$ cat src/rtl/alu_seq_n_if.sv
// Issue/writeback handshake bundle for alu_seq_n.
// The issue stage drives the master side and the ALU implements the slave side.
interface alu_seq_n_if #(parameter int WIDTH = 16);
  logic             in_valid;
  logic             in_ready;
  logic [4:0]       op;
  logic [WIDTH-1:0] a;
  logic [WIDTH-1:0] b;
  logic             out_valid;
  logic             out_ready;
  logic [WIDTH-1:0] result;
  logic [5:0]       status;
  logic             err;

  modport master (
    output in_valid, op, a, b, out_ready,
    input  in_ready, out_valid, result, status, err
  );

  modport slave (
    input  in_valid, op, a, b, out_ready,
    output in_ready, out_valid, result, status, err
  );
endinterface

$ cat src/rtl/alu_seq_n.sv
// Handshaked sequential ALU with a persistent {PF,AF,OF,SF,ZF,CF} status register.
// Shifts and rotates advance one bit per cycle; all other ops complete in one cycle.
module alu_seq_n #(
  parameter int WIDTH = 16
) (
  input  logic       clk,
  input  logic       rst_n,
  alu_seq_n_if.slave bus
);
  localparam int CW = $clog2(WIDTH);

  localparam logic [4:0] OP_INC = 5'b00001;
  localparam logic [4:0] OP_DEC = 5'b00011;
  localparam logic [4:0] OP_ADD = 5'b00100;
  localparam logic [4:0] OP_ADC = 5'b00101;
  localparam logic [4:0] OP_SUB = 5'b00110;
  localparam logic [4:0] OP_SBB = 5'b00111;
  localparam logic [4:0] OP_AND = 5'b01000;
  localparam logic [4:0] OP_OR  = 5'b01001;
  localparam logic [4:0] OP_XOR = 5'b01010;
  localparam logic [4:0] OP_NOT = 5'b01011;
  localparam logic [4:0] OP_SHL = 5'b10000;
  localparam logic [4:0] OP_SHR = 5'b10001;
  localparam logic [4:0] OP_SAL = 5'b10010;
  localparam logic [4:0] OP_SAR = 5'b10011;
  localparam logic [4:0] OP_ROL = 5'b10100;
  localparam logic [4:0] OP_ROR = 5'b10101;
  localparam logic [4:0] OP_RCL = 5'b10110;
  localparam logic [4:0] OP_RCR = 5'b10111;

  localparam logic [WIDTH-1:0] ONE = WIDTH'(1);

  typedef enum logic [1:0] {IDLE, EXEC, DONE} state_t;

  state_t state;
  state_t state_next;

  logic [4:0]       op_q;
  logic [WIDTH-1:0] work_q;
  logic             work_cf_q;
  logic [CW-1:0]    cnt_q;
  logic             single_q;
  logic             a_msb_q;
  logic [WIDTH-1:0] result_q;
  logic [5:0]       status_q;
  logic             err_q;

  logic             accept;
  logic             go_exec;
  logic             last_step;
  logic [CW-1:0]    cnt_in;

  logic [WIDTH-1:0] opnd;
  logic             cin;
  logic             sub;
  logic [WIDTH:0]   sum;
  logic             arith_of;
  logic             arith_af;

  logic [WIDTH-1:0] imm_result;
  logic [5:0]       imm_status;
  logic             imm_err;

  logic [WIDTH-1:0] step_val;
  logic             step_cf;
  logic             one_of;
  logic [5:0]       fin_status;

  function automatic logic [5:0] pack_flags(input logic [WIDTH-1:0] r,
                                            input logic cf,
                                            input logic of,
                                            input logic af);
    return {~^r[7:0], af, of, r[WIDTH-1], (r == '0), cf};
  endfunction

  assign cnt_in    = bus.b[CW-1:0];
  assign accept    = bus.in_valid && (state == IDLE);
  assign go_exec   = (bus.op[4:3] == 2'b10) && (cnt_in != '0);
  assign last_step = (state == EXEC) && (cnt_q == CW'(1));

  always_ff @(posedge clk or negedge rst_n) begin
    if (!rst_n) begin
      state <= IDLE;
    end else begin
      state <= state_next;
    end
  end

  always_comb begin
    state_next = state;
    case (state)
      IDLE: begin
        if (bus.in_valid) begin
          state_next = go_exec ? EXEC : DONE;
        end
      end
      EXEC: begin
        if (cnt_q == CW'(1)) begin
          state_next = DONE;
        end
      end
      DONE: begin
        if (bus.out_ready) begin
          state_next = IDLE;
        end
      end
      default: state_next = IDLE;
    endcase
  end

  always_comb begin
    bus.in_ready  = (state == IDLE);
    bus.out_valid = (state == DONE);
  end

  assign bus.result = result_q;
  assign bus.status = status_q;
  assign bus.err    = err_q;

  // Add/subtract share one adder; INC/DEC use a constant one as operand B.
  always_comb begin
    opnd = '0;
    cin  = 1'b0;
    sub  = 1'b0;
    case (bus.op)
      OP_INC: opnd = ONE;
      OP_DEC: begin
        opnd = ONE;
        sub  = 1'b1;
      end
      OP_ADD: opnd = bus.b;
      OP_ADC: begin
        opnd = bus.b;
        cin  = status_q[0];
      end
      OP_SUB: begin
        opnd = bus.b;
        sub  = 1'b1;
      end
      OP_SBB: begin
        opnd = bus.b;
        cin  = status_q[0];
        sub  = 1'b1;
      end
      default: ;
    endcase
  end

  assign sum = sub ? ({1'b0, bus.a} - {1'b0, opnd} - {{WIDTH{1'b0}}, cin})
                   : ({1'b0, bus.a} + {1'b0, opnd} + {{WIDTH{1'b0}}, cin});

  assign arith_of = (sub ? (bus.a[WIDTH-1] != opnd[WIDTH-1])
                         : (bus.a[WIDTH-1] == opnd[WIDTH-1]))
                    && (sum[WIDTH-1] != bus.a[WIDTH-1]);
  assign arith_af = bus.a[4] ^ opnd[4] ^ sum[4];

  always_comb begin
    imm_result = '0;
    imm_status = status_q;
    imm_err    = 1'b0;
    case (bus.op)
      OP_INC, OP_DEC: begin
        imm_result = sum[WIDTH-1:0];
        imm_status = pack_flags(sum[WIDTH-1:0], status_q[0], arith_of, arith_af);
      end
      OP_ADD, OP_ADC, OP_SUB, OP_SBB: begin
        imm_result = sum[WIDTH-1:0];
        imm_status = pack_flags(sum[WIDTH-1:0], sum[WIDTH], arith_of, arith_af);
      end
      OP_AND: begin
        imm_result = bus.a & bus.b;
        imm_status = pack_flags(bus.a & bus.b, 1'b0, 1'b0, 1'b0);
      end
      OP_OR: begin
        imm_result = bus.a | bus.b;
        imm_status = pack_flags(bus.a | bus.b, 1'b0, 1'b0, 1'b0);
      end
      OP_XOR: begin
        imm_result = bus.a ^ bus.b;
        imm_status = pack_flags(bus.a ^ bus.b, 1'b0, 1'b0, 1'b0);
      end
      OP_NOT: begin
        imm_result = ~bus.a;
        imm_status = pack_flags(~bus.a, 1'b0, 1'b0, 1'b0);
      end
      OP_SHL, OP_SHR, OP_SAL, OP_SAR, OP_ROL, OP_ROR, OP_RCL, OP_RCR: begin
        imm_result = bus.a;
      end
      default: imm_err = 1'b1;
    endcase
  end

  // One bit of shift/rotate; RCL/RCR treat {work_cf_q, work_q} as a WIDTH+1 ring.
  always_comb begin
    step_val = work_q;
    step_cf  = work_cf_q;
    case (op_q)
      OP_SHL, OP_SAL: begin
        step_val = {work_q[WIDTH-2:0], 1'b0};
        step_cf  = work_q[WIDTH-1];
      end
      OP_SHR: begin
        step_val = {1'b0, work_q[WIDTH-1:1]};
        step_cf  = work_q[0];
      end
      OP_SAR: begin
        step_val = {work_q[WIDTH-1], work_q[WIDTH-1:1]};
        step_cf  = work_q[0];
      end
      OP_ROL: begin
        step_val = {work_q[WIDTH-2:0], work_q[WIDTH-1]};
        step_cf  = work_q[WIDTH-1];
      end
      OP_ROR: begin
        step_val = {work_q[0], work_q[WIDTH-1:1]};
        step_cf  = work_q[0];
      end
      OP_RCL: begin
        step_val = {work_q[WIDTH-2:0], work_cf_q};
        step_cf  = work_q[WIDTH-1];
      end
      OP_RCR: begin
        step_val = {work_cf_q, work_q[WIDTH-1:1]};
        step_cf  = work_q[0];
      end
      default: ;
    endcase
  end

  // OF is only defined for a single-bit shift; multi-bit shifts clear it.
  always_comb begin
    one_of     = 1'b0;
    fin_status = status_q;
    case (op_q)
      OP_SHL, OP_SAL, OP_SHR, OP_SAR: begin
        if (op_q == OP_SHR) begin
          one_of = a_msb_q;
        end else if (op_q != OP_SAR) begin
          one_of = step_val[WIDTH-1] ^ step_cf;
        end
        fin_status = pack_flags(step_val, step_cf, single_q & one_of, status_q[4]);
      end
      OP_ROL, OP_RCL: begin
        one_of     = step_val[WIDTH-1] ^ step_cf;
        fin_status = {status_q[5:4], single_q & one_of, status_q[2:1], step_cf};
      end
      OP_ROR, OP_RCR: begin
        one_of     = step_val[WIDTH-1] ^ step_val[WIDTH-2];
        fin_status = {status_q[5:4], single_q & one_of, status_q[2:1], step_cf};
      end
      default: ;
    endcase
  end

  always_ff @(posedge clk or negedge rst_n) begin
    if (!rst_n) begin
      op_q      <= '0;
      work_q    <= '0;
      work_cf_q <= 1'b0;
      cnt_q     <= '0;
      single_q  <= 1'b0;
      a_msb_q   <= 1'b0;
      result_q  <= '0;
      status_q  <= '0;
      err_q     <= 1'b0;
    end else if (accept) begin
      op_q      <= bus.op;
      work_q    <= bus.a;
      work_cf_q <= status_q[0];
      cnt_q     <= cnt_in;
      single_q  <= (cnt_in == CW'(1));
      a_msb_q   <= bus.a[WIDTH-1];
      if (!go_exec) begin
        result_q <= imm_result;
        status_q <= imm_status;
        err_q    <= imm_err;
      end
    end else if (state == EXEC) begin
      work_q    <= step_val;
      work_cf_q <= step_cf;
      cnt_q     <= cnt_q - CW'(1);
      if (last_step) begin
        result_q <= step_val;
        status_q <= fin_status;
        err_q    <= 1'b0;
      end
    end
  end
endmodule

$ cat src/flat_wrapper.sv
// flat-port wrapper written by rule: the top's interface ports become plain ports
module alu_seq_n_flat 
#(
  parameter int WIDTH = 16
)
  (clk, rst_n, bus_in_valid, bus_op, bus_a, bus_b, bus_out_ready, bus_in_ready, bus_out_valid, bus_result, bus_status, bus_err);
  alu_seq_n_if #(.WIDTH(WIDTH)) bus_i ();
  input  logic clk;
  input  logic rst_n;
  input wire logic [$bits(bus_i.in_valid)-1:0] bus_in_valid;
  input wire logic [$bits(bus_i.op)-1:0] bus_op;
  input wire logic [$bits(bus_i.a)-1:0] bus_a;
  input wire logic [$bits(bus_i.b)-1:0] bus_b;
  input wire logic [$bits(bus_i.out_ready)-1:0] bus_out_ready;
  output wire logic [$bits(bus_i.in_ready)-1:0] bus_in_ready;
  output wire logic [$bits(bus_i.out_valid)-1:0] bus_out_valid;
  output wire logic [$bits(bus_i.result)-1:0] bus_result;
  output wire logic [$bits(bus_i.status)-1:0] bus_status;
  output wire logic [$bits(bus_i.err)-1:0] bus_err;
  assign bus_i.in_valid = bus_in_valid;
  assign bus_i.op = bus_op;
  assign bus_i.a = bus_a;
  assign bus_i.b = bus_b;
  assign bus_i.out_ready = bus_out_ready;
  assign bus_in_ready = bus_i.in_ready;
  assign bus_out_valid = bus_i.out_valid;
  assign bus_result = bus_i.result;
  assign bus_status = bus_i.status;
  assign bus_err = bus_i.err;
  alu_seq_n #(.WIDTH(WIDTH)) u_core (.clk(clk), .rst_n(rst_n), .bus(bus_i));
endmodule
$ cat config.mk
export PLATFORM = asap7
export DESIGN_NAME = alu_seq_n_flat
export DESIGN_NICKNAME = d
export VERILOG_FILES = /design/src/rtl/alu_seq_n_if.sv /design/src/rtl/alu_seq_n.sv /design/src/flat_wrapper.sv
export SDC_FILE = /design/constraint.sdc
export NUM_CORES = 1
export LEC_CHECK = 0
export BUFFER_PORTS_ARGS = -buffer_cell BUFx4_ASAP7_75t_R
export CORE_MARGIN = 1.5
export CORE_UTILIZATION = 45
export CORNER = BC
export DETAILED_ROUTE_END_ITERATION = 7
export PLACE_DENSITY = 0.77
export SYNTH_ARGS = -nofsm -noshare
export SYNTH_HDL_FRONTEND = slang
export SYNTH_SLANG_ARGS = --single-unit
$ cat constraint.sdc
# times in ps, capacitances in fF
create_clock -name clk -period 730 [get_ports clk]
set_clock_uncertainty 20 [all_clocks]
set_input_delay 36.5 -clock clk [delete_from_list [all_inputs] [get_ports clk]]
set_output_delay 36.5 -clock clk [all_outputs]
set_load 10 [all_outputs]
---- Word level (Yosys, flattened, before mapping) ----
Index checks and enable logic that the tools add are counted.
operators by class
  reductions and logical operators ........ 42
  bitwise operators ....................... 12
  multiplexer cells ....................... 37
  add/sub/neg operators ................... 5
  equal/unequal tests ..................... 44
operators by type and width
  kind                                            number
  case mux 16 bit (7 select lines)                1
  logical NOT 16 bit                              6
  2-to-1 mux 16 bit                               6
  case mux 16 bit (6 select lines)                1
  == test 5 bit (second input constant)           16
  XNOR reduction 8 bit                            6
  case mux 6 bit (6 select lines)                 1
  case mux 16 bit (2 select lines)                1
  2-to-1 mux 6 bit                                4
  == test 5 x 3 -> 1 bit (second input constant)  4
  == test 5 x 4 -> 1 bit (second input constant)  4
  case mux 6 bit (3 select lines)                 1
  OR reduction 18 bit                             1
  adder 16 x 16 -> 17 bit                         1
  adder 17 x 1 -> 17 bit                          1
  2-to-1 mux 17 bit                               1
  subtractor 16 x 16 -> 17 bit                    1
  subtractor 17 x 1 -> 17 bit                     1
  AND 16 bit                                      1
  inverter 16 bit                                 1
  bitwise OR 16 bit                               1
  OR reduction 4 bit                              4
  XOR 16 bit                                      1
  2-to-1 mux 1 bit                                13
  other kinds (33)                                62
word-level totals
  word-level logic and storage cells ...... 153
  input bits .............................. 41
  bits in registers ....................... 53
  output and inout port bits .............. 25

---- Logic depth before layout (Yosys ltp) ----
Gate-level depths: netlist (run 1).
  word-level depth ........................ 12
  mapped depth ............................ 25
  gate-level depth less buffers ........... 21

---- Worst setup path after synthesis (run 1) ----
OpenSTA, ideal clock, no wires.
  path kind ............................... input-to-reg
  start point ............................. input port bus_op[3]
  end point ............................... register u_core.status_q[3], in the netlist u_core.bus.status[3]
  arrival time ............................ 528.3 ps
  cell stages on the path ................. 25
  required time ........................... 694.6 ps
  buffers on the path ..................... 4
  library setup time ...................... 15.4 ps
  path slack .............................. 166.3 ps
  path through ............................ BUFx6f NOR2x2 BUFx4f AND2x4 BUFx2 BUFx2 AOI21x1 FAx1 FAx1 INVx1 AND5x1 OA211x2 OAI21x1 AO211x2 AND2x2 OA21x2 MAJx2 MAJx2 FAx1 XOR2x2 NAND2x1 OA211x2 XNOR2x1 OR3x1 AOI22x1
on the way
  word-level cells in the longest chain between the ends .. 11
  elaborated cells between the ends (all ways) .. 35
  those cells by class .................... 4 x add/sub; 16 x eq/ne; 8 x mux; 7 x reduce/logical
ends and longest elaborated chain
  item                                                                            RTL line                            RTL
  start, declared                                                                 flat_wrapper.sv:11                  input wire logic [$bits(bus_i.op)-1:0] bus_op;
  == test 5 x 3 -> 1 bit (tied with other cells)                                  alu_seq_n.sv:125, alu_seq_n.sv:161
  OR reduction 4 bit (no line) / OR reduction 2 bit (equally long branches)       --
  case mux 16 bit (2 select lines)                                                alu_seq_n.sv:125                    case (bus.op)
  adder 16 x 16 -> 17 bit / subtractor 16 x 16 -> 17 bit (equally long branches)  alu_seq_n.sv:150, alu_seq_n.sv:149
  adder 17 x 1 -> 17 bit / subtractor 17 x 1 -> 17 bit (equally long branches)    alu_seq_n.sv:150, alu_seq_n.sv:149
  2-to-1 mux 17 bit                                                               alu_seq_n.sv:149                    assign sum = sub ? ({1'b0, bus.a} - {1'b0, opnd} - {{WIDTH{1'b0}}, cin})
  inequality test 1 bit                                                           alu_seq_n.sv:154                    && (sum[WIDTH-1] != bus.a[WIDTH-1]);
  logical AND 1 bit                                                               alu_seq_n.sv:154
  case mux 6 bit (6 select lines)                                                 alu_seq_n.sv:161                    case (bus.op)
  2-to-1 mux 6 bit                                                                alu_seq_n.sv:273                    if (!go_exec) begin
  2-to-1 mux 6 bit                                                                alu_seq_n.sv:266                    end else if (accept) begin
  end signal, assigned                                                            alu_seq_n.sv:275                    status_q <= imm_status;
  end signal, assigned                                                            alu_seq_n.sv:284                    status_q <= fin_status;
  end, declared                                                                   alu_seq_n.sv:45                     logic [5:0] status_q;
Parallel ways exist; a longest one is shown, timed or not. The select of a mux whose other input is x is not followed.
A chain may end at the register's enable or synchronous reset.

---- Final worst setup path (run 1) ----
Same ends and word-level chain as after synthesis.

==> flow_results.xml, run 1 <==
<?xml version="1.0" encoding="UTF-8"?>
<metrics>
  <group name="layout">
    <metric name="layout.core_utilization" unit="%">48.96</metric>
    <metric name="stdcell_count" unit="">1138</metric>
    <metric name="num_antenna_cells" unit="">0</metric>
    <metric name="fillCellCount" unit="">1270</metric>
    <metric name="most-common-layout-cells" unit="">INVx1 (103), AO21x1 (96), NAND2x1 (72), BUFx4 (70), XNOR2x2 (60)</metric>
    <metric name="multi_input_comb_area" unit="µm²">82.30</metric>
    <metric name="final_common_cell" unit="">INVx1</metric>
    <metric name="layout.nets" unit="">1066</metric>
    <metric name="area_delta_synth_final" unit="%">7.229</metric>
    <metric name="final_non_filler_cell_area" unit="µm²">120.9</metric>
    <metric name="drive_above_1_share" unit="%">35.13</metric>
    <metric name="area_taken_by_flip_flops_and_latches" unit="µm²">20.09</metric>
  </group>
  <group name="routing">
    <metric name="avgViaCountPerCell" unit="">8.539</metric>
    <metric name="route.detailed.drc" unit="">0</metric>
    <metric name="routed_vias" unit="">9717</metric>
    <metric name="drt-wirelength-per-cell" unit="µm">2.582</metric>
    <metric name="drt-initial-drc-count" unit="">287</metric>
    <metric name="first_pass_iters" unit="">4</metric>
    <metric name="postRouteWirelength" unit="mm">2.938</metric>
    <metric name="ant_nets" unit="">0</metric>
  </group>
  <group name="critical_path">
    <metric name="required" unit="ps">743</metric>
    <metric name="crit_top_cell" unit="">FAx1</metric>
    <metric name="crit_family" unit="">compound AO/OA/AOI/OAI gates</metric>
    <metric name="worst_reg_to_reg_cells" unit="">19</metric>
    <metric name="crit_path_start_kind" unit="">primary input</metric>
    <metric name="critPathMaxFanout" unit="">28</metric>
    <metric name="cp_slowest_stage_delay" unit="ps">37</metric>
    <metric name="slowest_stage" unit="">FAx1</metric>
    <metric name="data_arrival_time_of_the_critical_path" unit="ps">584</metric>
    <metric name="worst_setup_path_end_kind" unit="">flip-flop</metric>
    <metric name="number_of_buffer_and_inverter_instances_along_the_worst_setup_path" unit="">4</metric>
    <metric name="timing.critical_path.cells" unit="">BUFx2 -&gt; BUFx4 -&gt; NOR2x2 -&gt; BUFx3 -&gt; AND2x4 -&gt; AOI21x1 -&gt; FAx1 -&gt; FAx1 -&gt; INVx1 -&gt; AND5x1 -&gt; OA211x2 -&gt; OAI21x1 -&gt; AO211x2 -&gt; AND2x2 -&gt; OA21x2 -&gt; MAJx2 -&gt; MAJx2 -&gt; FAx1 -&gt; XOR2x2 -&gt; NAND2x1 -&gt; OA211x2 -&gt; XNOR2x1 -&gt; OR3x1 -&gt; AOI22x1</metric>
    <metric name="critPathKind" unit="">primary input to flip-flop</metric>
    <metric name="cp.depth" unit="">24</metric>
  </group>
  <group name="clocking">
    <metric name="cts.root.buffer_cell" unit="">BUFx4</metric>
    <metric name="clk_path_buf_depth" unit="">2</metric>
    <metric name="worst_skew_pair.late_latency" unit="ps">46</metric>
    <metric name="clkSlewWorstSetupHoldPaths" unit="ps">24</metric>
    <metric name="ctsHtreeMaxLevel" unit="">2</metric>
    <metric name="cts_tree" unit="">done</metric>
    <metric name="cts_resized" unit="">0</metric>
    <metric name="cts_made_buffers" unit="">5</metric>
    <metric name="clock_sink_count" unit="">53</metric>
  </group>
  <group name="die">
    <metric name="placement_rows" unit="">58</metric>
    <metric name="die-area" unit="µm²">354.5</metric>
    <metric name="start_util" unit="%">45.66</metric>
    <metric name="ioPinCount" unit="">66</metric>
    <metric name="chipWidth" unit="µm">18.83</metric>
    <metric name="height_of_the_die" unit="µm">18.83</metric>
    <metric name="core_area" unit="µm²">246.9</metric>
  </group>
  <group name="power_and_ir_drop">
    <metric name="totalPowerFinal" unit="mW">1.034</metric>
    <metric name="power.density" unit="mW/mm²">8552</metric>
    <metric name="peakVddDrop" unit="V">0.005556</metric>
    <metric name="leakagePower" unit="nW">73.53</metric>
  </group>
  <group name="synth">
    <metric name="synthSimpleGateAreaFrac" unit="%">26.03</metric>
    <metric name="ys_dominant_reg_cell" unit="">DFFASRHQNx1</metric>
    <metric name="yosys.area.top_type_share" unit="%">17.82</metric>
    <metric name="synth.area.top_cells" unit="">DFFASRHQNx1 (18%), XNOR2x2 (8.5%), AO21x1 (7.4%)</metric>
    <metric name="synth_sequential_area_ratio" unit="%">17.82</metric>
    <metric name="count_of_mapped_cells_out_of_synthesis" unit="">961</metric>
    <metric name="synthesis.area_per_instance" unit="µm²">0.1173</metric>
    <metric name="dominant_combinational_cell_family_by_area_after_synthesis" unit="">compound AO/OA/AOI/OAI gates</metric>
    <metric name="synth_fa_ha_area_share" unit="%">2.703</metric>
    <metric name="synth_top_cell_by_area" unit="">DFFASRHQNx1</metric>
    <metric name="distinct_cells_synth" unit="">47</metric>
    <metric name="synth.yosys.warnings" unit="">1</metric>
    <metric name="synth-compound-area-share" unit="%">33.39</metric>
    <metric name="async_reset_ff_share" unit="%">100.0</metric>
    <metric name="ys_ff_latch" unit="">53</metric>
    <metric name="post_synth_instance_area" unit="µm²">112.7</metric>
    <metric name="synthXorXnorAreaFrac" unit="%">10.88</metric>
  </group>
  <group name="timing">
    <metric name="timing.final.setup_violations" unit="">0</metric>
    <metric name="rsz0062_at_grt" unit="">no</metric>
    <metric name="final.min_clock_period" unit="ps">571.0</metric>
    <metric name="timing_hold_violations_final" unit="">0</metric>
    <metric name="setup_ws" unit="ps">159.0</metric>
    <metric name="fmaxAchievable" unit="MHz">1751</metric>
    <metric name="max_slew_margin" unit="%">24.74</metric>
    <metric name="timing_worst_slew_pin_value" unit="ps">240.8</metric>
    <metric name="whs" unit="ps">0.3366</metric>
    <metric name="timing.setup.tns" unit="ps">0</metric>
    <metric name="timing.final.max_slew_violations" unit="">0</metric>
    <metric name="timing.final.crit_share" unit="%">78.22</metric>
  </group>
  <group name="global_routing">
    <metric name="gr-usage-m2" unit="%">22.81</metric>
    <metric name="grtUsageTotal" unit="%">9.480</metric>
    <metric name="grt_remaining_overflow" unit="">0</metric>
    <metric name="grt.m4_usage" unit="%">1.834</metric>
    <metric name="grt_max_degree" unit="">46</metric>
    <metric name="grt_pass1_wl" unit="mm">4.479</metric>
    <metric name="first_global_vias" unit="">8435</metric>
    <metric name="top_usage_layer" unit="">M2</metric>
    <metric name="grt_util_m3" unit="%">19.29</metric>
  </group>
  <group name="placed_design">
    <metric name="post-place-cells" unit="">1120</metric>
    <metric name="hpwlAfterDp" unit="mm">2.260</metric>
    <metric name="globalplace.congestion" unit="">0.6143</metric>
    <metric name="area_of_placed_instances" unit="µm²">119.4</metric>
    <metric name="place.port_buffers" unit="">65</metric>
    <metric name="dp_slack" unit="ps">129.6</metric>
  </group>
  <group name="job">
    <metric name="cap_viol_max_count" unit="">0</metric>
  </group>
  <group name="worst_hold_path">
    <metric name="min-delay-path-class" unit="">primary input to flip-flop</metric>
    <metric name="worstHoldPathCells" unit="">2</metric>
  </group>
  <group name="outcome">
    <metric name="status" unit="">completed</metric>
  </group>
</metrics>
==> state kept, by name, indices dropped and copies added, names as in the netlist <==
register and count:
u_core.bus.result 16, u_core.work_q 16, u_core.bus.status 6, u_core.op_q 5, u_core.cnt_q 4, u_core.state 2
u_core.a_msb_q 1, u_core.bus.err 1, u_core.single_q 1, u_core.work_cf_q 1
==> cells in the mapped netlist, drive strengths merged (26+ instances only) <==
| cell type | count |
|---|---|
| NOR2 | 35 |
| AND3 | 41 |
| NAND2 | 72 |
| DFFASRHQN | 53 |
| AO21 | 97 |
| AO221 | 30 |
| AOI21 | 27 |
| AND4 | 26 |
| BUF | 76 |
| AND2 | 51 |
| INV | 103 |
| OR3 | 29 |
| XNOR2 | 65 |
| OA211 | 53 |
| OR2 | 27 |
| OA21 | 27 |
==> power by group <==
group / internal, mW / switching (mW) / total, mW
clock: 0.0201 / 0.0365 / 0.0566
sequential: 0.186 / 0.0426 / 0.228
combinational: 0.344 / 0.405 / 0.749
total: 0.550 / 0.484 / 1.03
==> layer usage <==
layer  up-vias  share of wire (%)  wire length [µm]
M1        3499                  -                 -
M7           -               0.17                 5
M2        5328                 34              1004
M6           2               0.10                 3
M3         808                 49              1434
M4          74                 14               415
M5           6                2.6                76
==> cells by family (layout without fill, tap and decap cells) <==
family / after synthesis / in the layout
compound gates: 315 / 315
xor+xnor: 76 / 76
fa+ha+maj: 21 / 21
buf+inv: 179 / 188
flops: 53 / 53
other cells: 1 / 53
simple gates: 316 / 316
==> worst paths after layout <==
kind	from	end	slack (ps)
min	bus_a[9]	u_core.work_q[9]	0.3
max	bus_op[3]	u_core.bus.status[3]	159
max reg2reg	u_core.bus.status[0]	u_core.bus.status[3]	226
max in group asynchronous	rst_n	u_core.bus.result[9]	633
min reg2reg	u_core.bus.result[13]	u_core.bus.result[13]	19
min in group asynchronous	rst_n	u_core.bus.err	3
==> final cells by class <==
cell class / count / area share [%]
Clock inverter: 2 / 0.1447
Sequential cell: 53 / 16.62
Tap cell: 116 / 2.798
Multi-Input combinational cell: 728 / 68.08
Inverter: 103 / 3.726
Tie cell: 53 / 1.918
Timing Repair Buffer: 77 / 6.235
Clock buffer: 6 / 0.4824
==> repair_timing <==
item                      in CTS  in global routing
setup buffers                  0                  0
hold endpoints to repair      59                  1
hold buffers                   9                  1
Power figures use the tool's default switching activity.
==> run 2, diff against run 1 <==
clock period = 560 ps   (was 730 ps; I/O delays follow)
==> flow_results.xml, run 2 (synthesis gave the netlist of run 1 again) <==
<?xml version="1.0" encoding="UTF-8"?>
<metrics>
  <group name="outcome">
    <metric name="status" unit="">completed</metric>
  </group>
  <group name="worst_hold_path">
    <metric name="hold_path.startpoint" unit="">bus_b[0]</metric>
    <metric name="min-delay-path-class" unit="">primary input to flip-flop</metric>
  </group>
  <group name="power_and_ir_drop">
    <metric name="power.share.combinational" unit="%">71.8</metric>
    <metric name="leakagePower" unit="nW">74.91</metric>
    <metric name="power_frac_clock" unit="%">6.4</metric>
    <metric name="peakVddDrop" unit="V">0.007484</metric>
    <metric name="internal_power" unit="mW">0.7282</metric>
    <metric name="power_frac_seq" unit="%">21.8</metric>
    <metric name="switching_share" unit="%">46.65</metric>
    <metric name="power.density" unit="mW/mm²">11120</metric>
    <metric name="total_switching_power" unit="mW">0.6370</metric>
  </group>
  <group name="die">
    <metric name="ioPinCount" unit="">66</metric>
    <metric name="placement_rows" unit="">58</metric>
    <metric name="core_area" unit="µm²">246.9</metric>
    <metric name="height_of_the_die" unit="µm">18.83</metric>
    <metric name="start_util" unit="%">45.66</metric>
    <metric name="chipWidth" unit="µm">18.83</metric>
    <metric name="die-area" unit="µm²">354.5</metric>
  </group>
  <group name="layout">
    <metric name="most-common-layout-cells" unit="">INVx1 (103), AO21x1 (96), NAND2x1 (72), BUFx4 (70), XNOR2x2 (60)</metric>
    <metric name="drive_above_1_share" unit="%">36.49</metric>
    <metric name="layout.nets" unit="">1088</metric>
    <metric name="num_antenna_cells" unit="">0</metric>
    <metric name="area_delta_synth_final" unit="%">8.871</metric>
    <metric name="final_common_cell" unit="">INVx1</metric>
    <metric name="layout.core_utilization" unit="%">49.71</metric>
    <metric name="fillCellCount" unit="">1258</metric>
  </group>
  <group name="critical_path">
    <metric name="worst_reg_to_reg_cells" unit="">19</metric>
    <metric name="critPathMaxFanout" unit="">7</metric>
    <metric name="critical_path.reg2reg.endpoint" unit="">u_core.bus.status[3]</metric>
    <metric name="crit_path_start_kind" unit="">primary input</metric>
    <metric name="critPathKind" unit="">primary input to flip-flop</metric>
    <metric name="data_arrival_time_of_the_critical_path" unit="ps">518</metric>
    <metric name="worst_setup_path_startpoint" unit="">bus_op[4]</metric>
    <metric name="cp-endpoint" unit="">u_core.bus.status[3]</metric>
    <metric name="required" unit="ps">572</metric>
    <metric name="worst_setup_path_end_kind" unit="">flip-flop</metric>
    <metric name="reg_to_reg_start" unit="">u_core.bus.status[0]</metric>
    <metric name="regToRegSetupSlack" unit="ps">56</metric>
  </group>
  <group name="routing">
    <metric name="postRouteWirelength" unit="mm">2.985</metric>
    <metric name="routed_vias" unit="">9781</metric>
    <metric name="ant_nets" unit="">0</metric>
    <metric name="route.detailed.drc" unit="">0</metric>
    <metric name="first_pass_iters" unit="">6</metric>
    <metric name="avgViaCountPerCell" unit="">8.432</metric>
    <metric name="drt-wirelength-per-cell" unit="µm">2.573</metric>
    <metric name="drt-initial-drc-count" unit="">404</metric>
  </group>
  <group name="global_routing">
    <metric name="grtUsageTotal" unit="%">9.651</metric>
    <metric name="first_global_vias" unit="">8581</metric>
    <metric name="grt_pass1_wl" unit="mm">4.540</metric>
    <metric name="grt_max_degree" unit="">54</metric>
    <metric name="grt_remaining_overflow" unit="">0</metric>
  </group>
  <group name="clocking">
    <metric name="ctsHtreeMaxLevel" unit="">2</metric>
    <metric name="postCtsHoldBufs" unit="">27</metric>
    <metric name="cts_tree" unit="">done</metric>
    <metric name="cts_resized" unit="">0</metric>
    <metric name="cts.root.buffer_cell" unit="">BUFx4</metric>
    <metric name="clk_path_buf_depth" unit="">2</metric>
    <metric name="worst_skew_pair.late_latency" unit="ps">47</metric>
    <metric name="cts_made_buffers" unit="">5</metric>
    <metric name="clkSlewWorstSetupHoldPaths" unit="ps">25</metric>
    <metric name="clock_sink_count" unit="">53</metric>
    <metric name="post-cts-setup-buffer-count" unit="">0</metric>
  </group>
  <group name="placed_design">
    <metric name="globalplace.congestion" unit="">0.6162</metric>
    <metric name="hpwlAfterDp" unit="mm">2.312</metric>
    <metric name="place.port_buffers" unit="">65</metric>
  </group>
  <group name="timing">
    <metric name="final.min_clock_period" unit="ps">506.0</metric>
    <metric name="rsz0062_at_grt" unit="">no</metric>
    <metric name="timing.setup.tns" unit="ps">0</metric>
    <metric name="timing.final.setup_violations" unit="">0</metric>
    <metric name="whs" unit="ps">0.6455</metric>
    <metric name="timing.final.crit_share" unit="%">90.36</metric>
    <metric name="timing_worst_slew_pin_value" unit="ps">189.8</metric>
    <metric name="timing.final.max_slew_violations" unit="">0</metric>
    <metric name="max_slew_margin" unit="%">40.68</metric>
    <metric name="fmaxAchievable" unit="MHz">1976</metric>
    <metric name="timing_hold_violations_final" unit="">0</metric>
  </group>
  <group name="job">
    <metric name="cap_viol_max_count" unit="">0</metric>
  </group>
</metrics>
run 2: cell types whose count changed in the layout (fill, tap and decap cells not counted), sizes merged:
| cell | previous run | this run |
|---|---|---|
| BUF | 83 | 105 |
run 2: worst min path at each step:
stage / slack [ps] / cells past startpoint / endpoint
final: 0.6 / 3 / u_core.cnt_q[0]
after global routing: 1 / 3 / u_core.cnt_q[0]
after CTS: 2 / 3 / u_core.cnt_q[0]
after detailed placement: 19 / 1 / u_core.bus.result[13]
after global placement: 19 / 1 / u_core.bus.err
after floorplan: -9 / 0 / u_core.a_msb_q
run 2: power groups by stage:
stage	sequential, mW	clock, mW	combinational (mW)
after floorplan	0.287	0	0.851
after global placement	0.301	0	0.965
after detailed placement	0.302	0	0.971
after CTS	0.298	0.0861	0.977
after global routing	0.302	0.0900	1.01
final	0.298	0.0867	0.980
run 2: metrics by stage:
| step | setup slack [ps] | power, mW | area (µm²) | instances |
|---|---|---|---|---|
| after detailed placement | 24.46 | 1.274 | 119.8 | 1125 |
| after floorplan | 4.849 | 1.138 | 115.0 | 1013 |
| after global routing | 42.39 | 1.405 | 122.7 | 1160 |
| after global placement | 30.76 | 1.266 | 119.8 | 1125 |
| final | 54.00 | 1.365 | 122.7 | 1160 |
| after CTS | 58.35 | 1.361 | 122.7 | 1160 |
run 2: cell type report:
type | instances | area [µm²] | share of cell area (%)
Multi-Input combinational cell | 728 | 82.30 | 67.05
Sequential cell | 53 | 20.09 | 16.37
Timing Repair Buffer | 99 | 9.215 | 7.507
Inverter | 103 | 4.505 | 3.670
Tap cell | 116 | 3.383 | 2.756
Tie cell | 53 | 2.318 | 1.889
Clock buffer | 6 | 0.7436 | 0.6058
Clock inverter | 2 | 0.1895 | 0.1544
run 2: layer usage:
layer | GRT usage [%] | part of all wire [%] | wire [µm] | vias to the layer above
M7 | 0 | 0 | 0 | -
M6 | 0 | 0 | 0 | 0
M5 | 1.787 | 2.6 | 79 | 0
M4 | 2.190 | 15 | 459 | 87
M3 | 20.36 | 50 | 1484 | 842
M1 | - | - | - | 3541
M2 | 22.22 | 32 | 962 | 5311
run 2: worst max-delay path, stage by stage:
cell and delay, ps:
BUFx2 11, BUFx4 22, NOR2x1 19, AND3x1 28, AOI21x1 18, FAx1 36, FAx1 29, INVx1 14
AND5x1 32, OA211x2 24, OAI21x1 14, AO211x2 20, AND2x2 17, OA21x2 18, MAJx2 21, MAJx2 21
FAx1 21, XOR2x2 30, NAND2x1 8, OA211x2 34, XNOR2x1 15, OR3x1 22, AOI22x1 11
==> run 3, diff against run 2 <==
--- a/config.mk
+++ b/config.mk
@@ -7,5 +7,5 @@
 export LEC_CHECK = 0
 export BUFFER_PORTS_ARGS = -buffer_cell BUFx4_ASAP7_75t_R
-export CORE_MARGIN = 1.5
+export CORE_MARGIN = 1
 export CORE_UTILIZATION = 45
 export CORNER = BC
==> constraint.sdc (replaced) <==
# times in ps, capacitances in fF
create_clock -name clk -period 560 [get_ports clk]
set_clock_uncertainty 20 [all_clocks]
set_input_delay 112 -clock clk [delete_from_list [all_inputs] [get_ports clk]]
set_output_delay 112 -clock clk [all_outputs]
set_load 10 [all_outputs]
==> flow_results.xml, run 3 (synthesis gave the netlist of run 1 again) <==
<?xml version="1.0" encoding="UTF-8"?>
<metrics>
  <group name="outcome">
    <metric name="status" unit="">completed</metric>
  </group>
  <group name="timing">
    <metric name="setup_ws" unit="ps">21.94</metric>
    <metric name="timing.final.max_slew_violations" unit="">0</metric>
    <metric name="timing.final.setup_violations" unit="">0</metric>
    <metric name="timing_worst_slew_pin_value" unit="ps">177.9</metric>
    <metric name="max_slew_margin" unit="%">44.41</metric>
    <metric name="rsz0062_at_grt" unit="">no</metric>
    <metric name="final.min_clock_period" unit="ps">538.1</metric>
    <metric name="fmaxAchievable" unit="MHz">1859</metric>
    <metric name="timing_hold_violations_final" unit="">0</metric>
    <metric name="timing.final.crit_share" unit="%">96.08</metric>
  </group>
  <group name="layout">
    <metric name="area_delta_synth_final" unit="%">8.457</metric>
    <metric name="final_common_cell" unit="">INVx1</metric>
    <metric name="final_non_filler_cell_area" unit="µm²">122.3</metric>
    <metric name="drive_above_1_share" unit="%">36.00</metric>
    <metric name="num_antenna_cells" unit="">0</metric>
    <metric name="layout.nets" unit="">1080</metric>
    <metric name="most-common-layout-cells" unit="">INVx1 (103), AO21x1 (96), NAND2x1 (72), BUFx4 (70), XNOR2x2 (60)</metric>
  </group>
  <group name="routing">
    <metric name="drt-wirelength-per-cell" unit="µm">2.561</metric>
    <metric name="first_pass_iters" unit="">4</metric>
    <metric name="ant_nets" unit="">0</metric>
    <metric name="postRouteWirelength" unit="mm">2.950</metric>
    <metric name="detailroute.wirelength.m3" unit="mm">1.445</metric>
    <metric name="dr_top_layer" unit="">M5</metric>
    <metric name="drt-initial-drc-count" unit="">301</metric>
    <metric name="avgViaCountPerCell" unit="">8.525</metric>
    <metric name="route.layer.m2.wl" unit="µm">980</metric>
    <metric name="routed_vias" unit="">9821</metric>
    <metric name="route.detailed.drc" unit="">0</metric>
    <metric name="m4WireLength" unit="µm">458</metric>
  </group>
  <group name="global_routing">
    <metric name="grt_max_degree" unit="">54</metric>
    <metric name="grtUsageTotal" unit="%">10.79</metric>
    <metric name="grt_remaining_overflow" unit="">0</metric>
    <metric name="grt_pass1_wl" unit="mm">4.496</metric>
    <metric name="first_global_vias" unit="">8526</metric>
  </group>
  <group name="die">
    <metric name="height_of_the_die" unit="µm">17.83</metric>
    <metric name="core_area" unit="µm²">246.9</metric>
    <metric name="ioPinCount" unit="">66</metric>
    <metric name="placement_rows" unit="">58</metric>
    <metric name="chipWidth" unit="µm">17.83</metric>
    <metric name="start_util" unit="%">45.66</metric>
    <metric name="die-area" unit="µm²">317.8</metric>
  </group>
  <group name="critical_path">
    <metric name="reg_to_reg_start" unit="">u_core.bus.status[0]</metric>
    <metric name="regToRegSetupSlack" unit="ps">79</metric>
    <metric name="crit_path_start_kind" unit="">primary input</metric>
    <metric name="cp-endpoint" unit="">u_core.bus.status[3]</metric>
    <metric name="critPathKind" unit="">primary input to flip-flop</metric>
    <metric name="worst_reg_to_reg_cells" unit="">19</metric>
    <metric name="critPathMaxFanout" unit="">4</metric>
    <metric name="data_arrival_time_of_the_critical_path" unit="ps">551</metric>
    <metric name="critical_path.reg2reg.endpoint" unit="">u_core.bus.status[3]</metric>
    <metric name="worst_setup_path_startpoint" unit="">bus_op[2]</metric>
    <metric name="worst_setup_path_end_kind" unit="">flip-flop</metric>
    <metric name="required" unit="ps">573</metric>
  </group>
  <group name="clocking">
    <metric name="ctsHtreeMaxLevel" unit="">2</metric>
    <metric name="post-cts-setup-buffer-count" unit="">0</metric>
    <metric name="cts_resized" unit="">0</metric>
    <metric name="postCtsHoldBufs" unit="">0</metric>
    <metric name="clock_sink_count" unit="">53</metric>
    <metric name="clkSlewWorstSetupHoldPaths" unit="ps">23</metric>
    <metric name="cts_tree" unit="">done</metric>
    <metric name="worst_skew_pair.late_latency" unit="ps">46</metric>
    <metric name="cts_made_buffers" unit="">5</metric>
    <metric name="cts.root.buffer_cell" unit="">BUFx4</metric>
    <metric name="clk_path_buf_depth" unit="">2</metric>
  </group>
  <group name="placed_design">
    <metric name="area_of_placed_instances" unit="µm²">121.5</metric>
    <metric name="place.port_buffers" unit="">65</metric>
    <metric name="hpwlAfterDp" unit="mm">2.279</metric>
    <metric name="globalplace.congestion" unit="">0.6189</metric>
    <metric name="dp_slack" unit="ps">-25.52</metric>
  </group>
  <group name="job">
    <metric name="cap_viol_max_count" unit="">0</metric>
  </group>
  <group name="power_and_ir_drop">
    <metric name="leakagePower" unit="nW">75.14</metric>
    <metric name="power.density" unit="mW/mm²">11110</metric>
    <metric name="peakVddDrop" unit="V">0.007837</metric>
  </group>
  <group name="worst_hold_path">
    <metric name="min-delay-path-class" unit="">flip-flop to flip-flop</metric>
  </group>
</metrics>
==> run 3: cell types whose count changed in the layout (fill, tap and decap cells not counted), sizes merged <==
cell	change
INV	+1
BUF	-9
==> run 3: worst min-delay path by stage <==
stage,to,startpoint,slack [ps],cells past startpoint
floorplan,u_core.single_q,u_core.single_q,17,1
global placement,u_core.single_q,u_core.single_q,19,1
detailed placement,u_core.single_q,u_core.single_q,19,1
CTS,u_core.single_q,u_core.single_q,20,1
global route,u_core.single_q,u_core.single_q,21,1
finish,u_core.single_q,u_core.single_q,20,1
==> run 3: worst max-delay path, cell delays in order <==
cell     delay, ps
BUFx4           19
NOR2x1          11
AND3x1          23
AOI21x1         16
FAx1            31
FAx1            24
INVx1           14
AND5x1          30
OA211x2         24
OAI21x1         14
AO211x2         21
AND2x2          17
OA21x2          17
MAJx2           19
MAJx2           20
FAx1            21
XOR2x2          32
NAND2x1          7
OA211x2         29
XNOR2x1         15
OR3x1           22
AOI22x1         10
==> run 3: cell type report <==
class | count | area (µm²)
fillers | 1320 | 124.6
multi-input cells | 728 | 82.30
flip-flops and latches | 53 | 20.09
repair buffers | 91 | 8.908
inverters | 103 | 4.505
well taps | 116 | 3.383
tie cells | 53 | 2.318
clock buffers | 5 | 0.5103
clock inverters | 3 | 0.2624
==> run 3: per-layer routing <==
layer | up-vias | GRT usage [%]
M7 | - | 0
M6 | 0 | 0
M5 | 0 | 1.857
M4 | 77 | 1.943
M3 | 887 | 22.11
M2 | 5328 | 26.51
M1 | 3529 | -
==> run 3: power by group <==
group | switching (mW) | internal, mW
logic | 0.534 | 0.449
clock network | 0.0514 | 0.0254
registers | 0.0561 | 0.242
total | 0.642 | 0.717
==> run 3: stage by stage <==
stage	TNS (ps)	util (%)	std cells	hold WS [ps]	power, mW
floorplan	-69.20	-	1013	16.54	1.139
global placement	-22.83	49.21	1144	18.70	1.267
detailed placement	-50.60	49.21	1144	19.07	1.278
CTS	0	49.52	1152	19.58	1.352
global route	0	49.52	1152	20.80	1.396
finish	0	49.52	1152	19.88	1.358
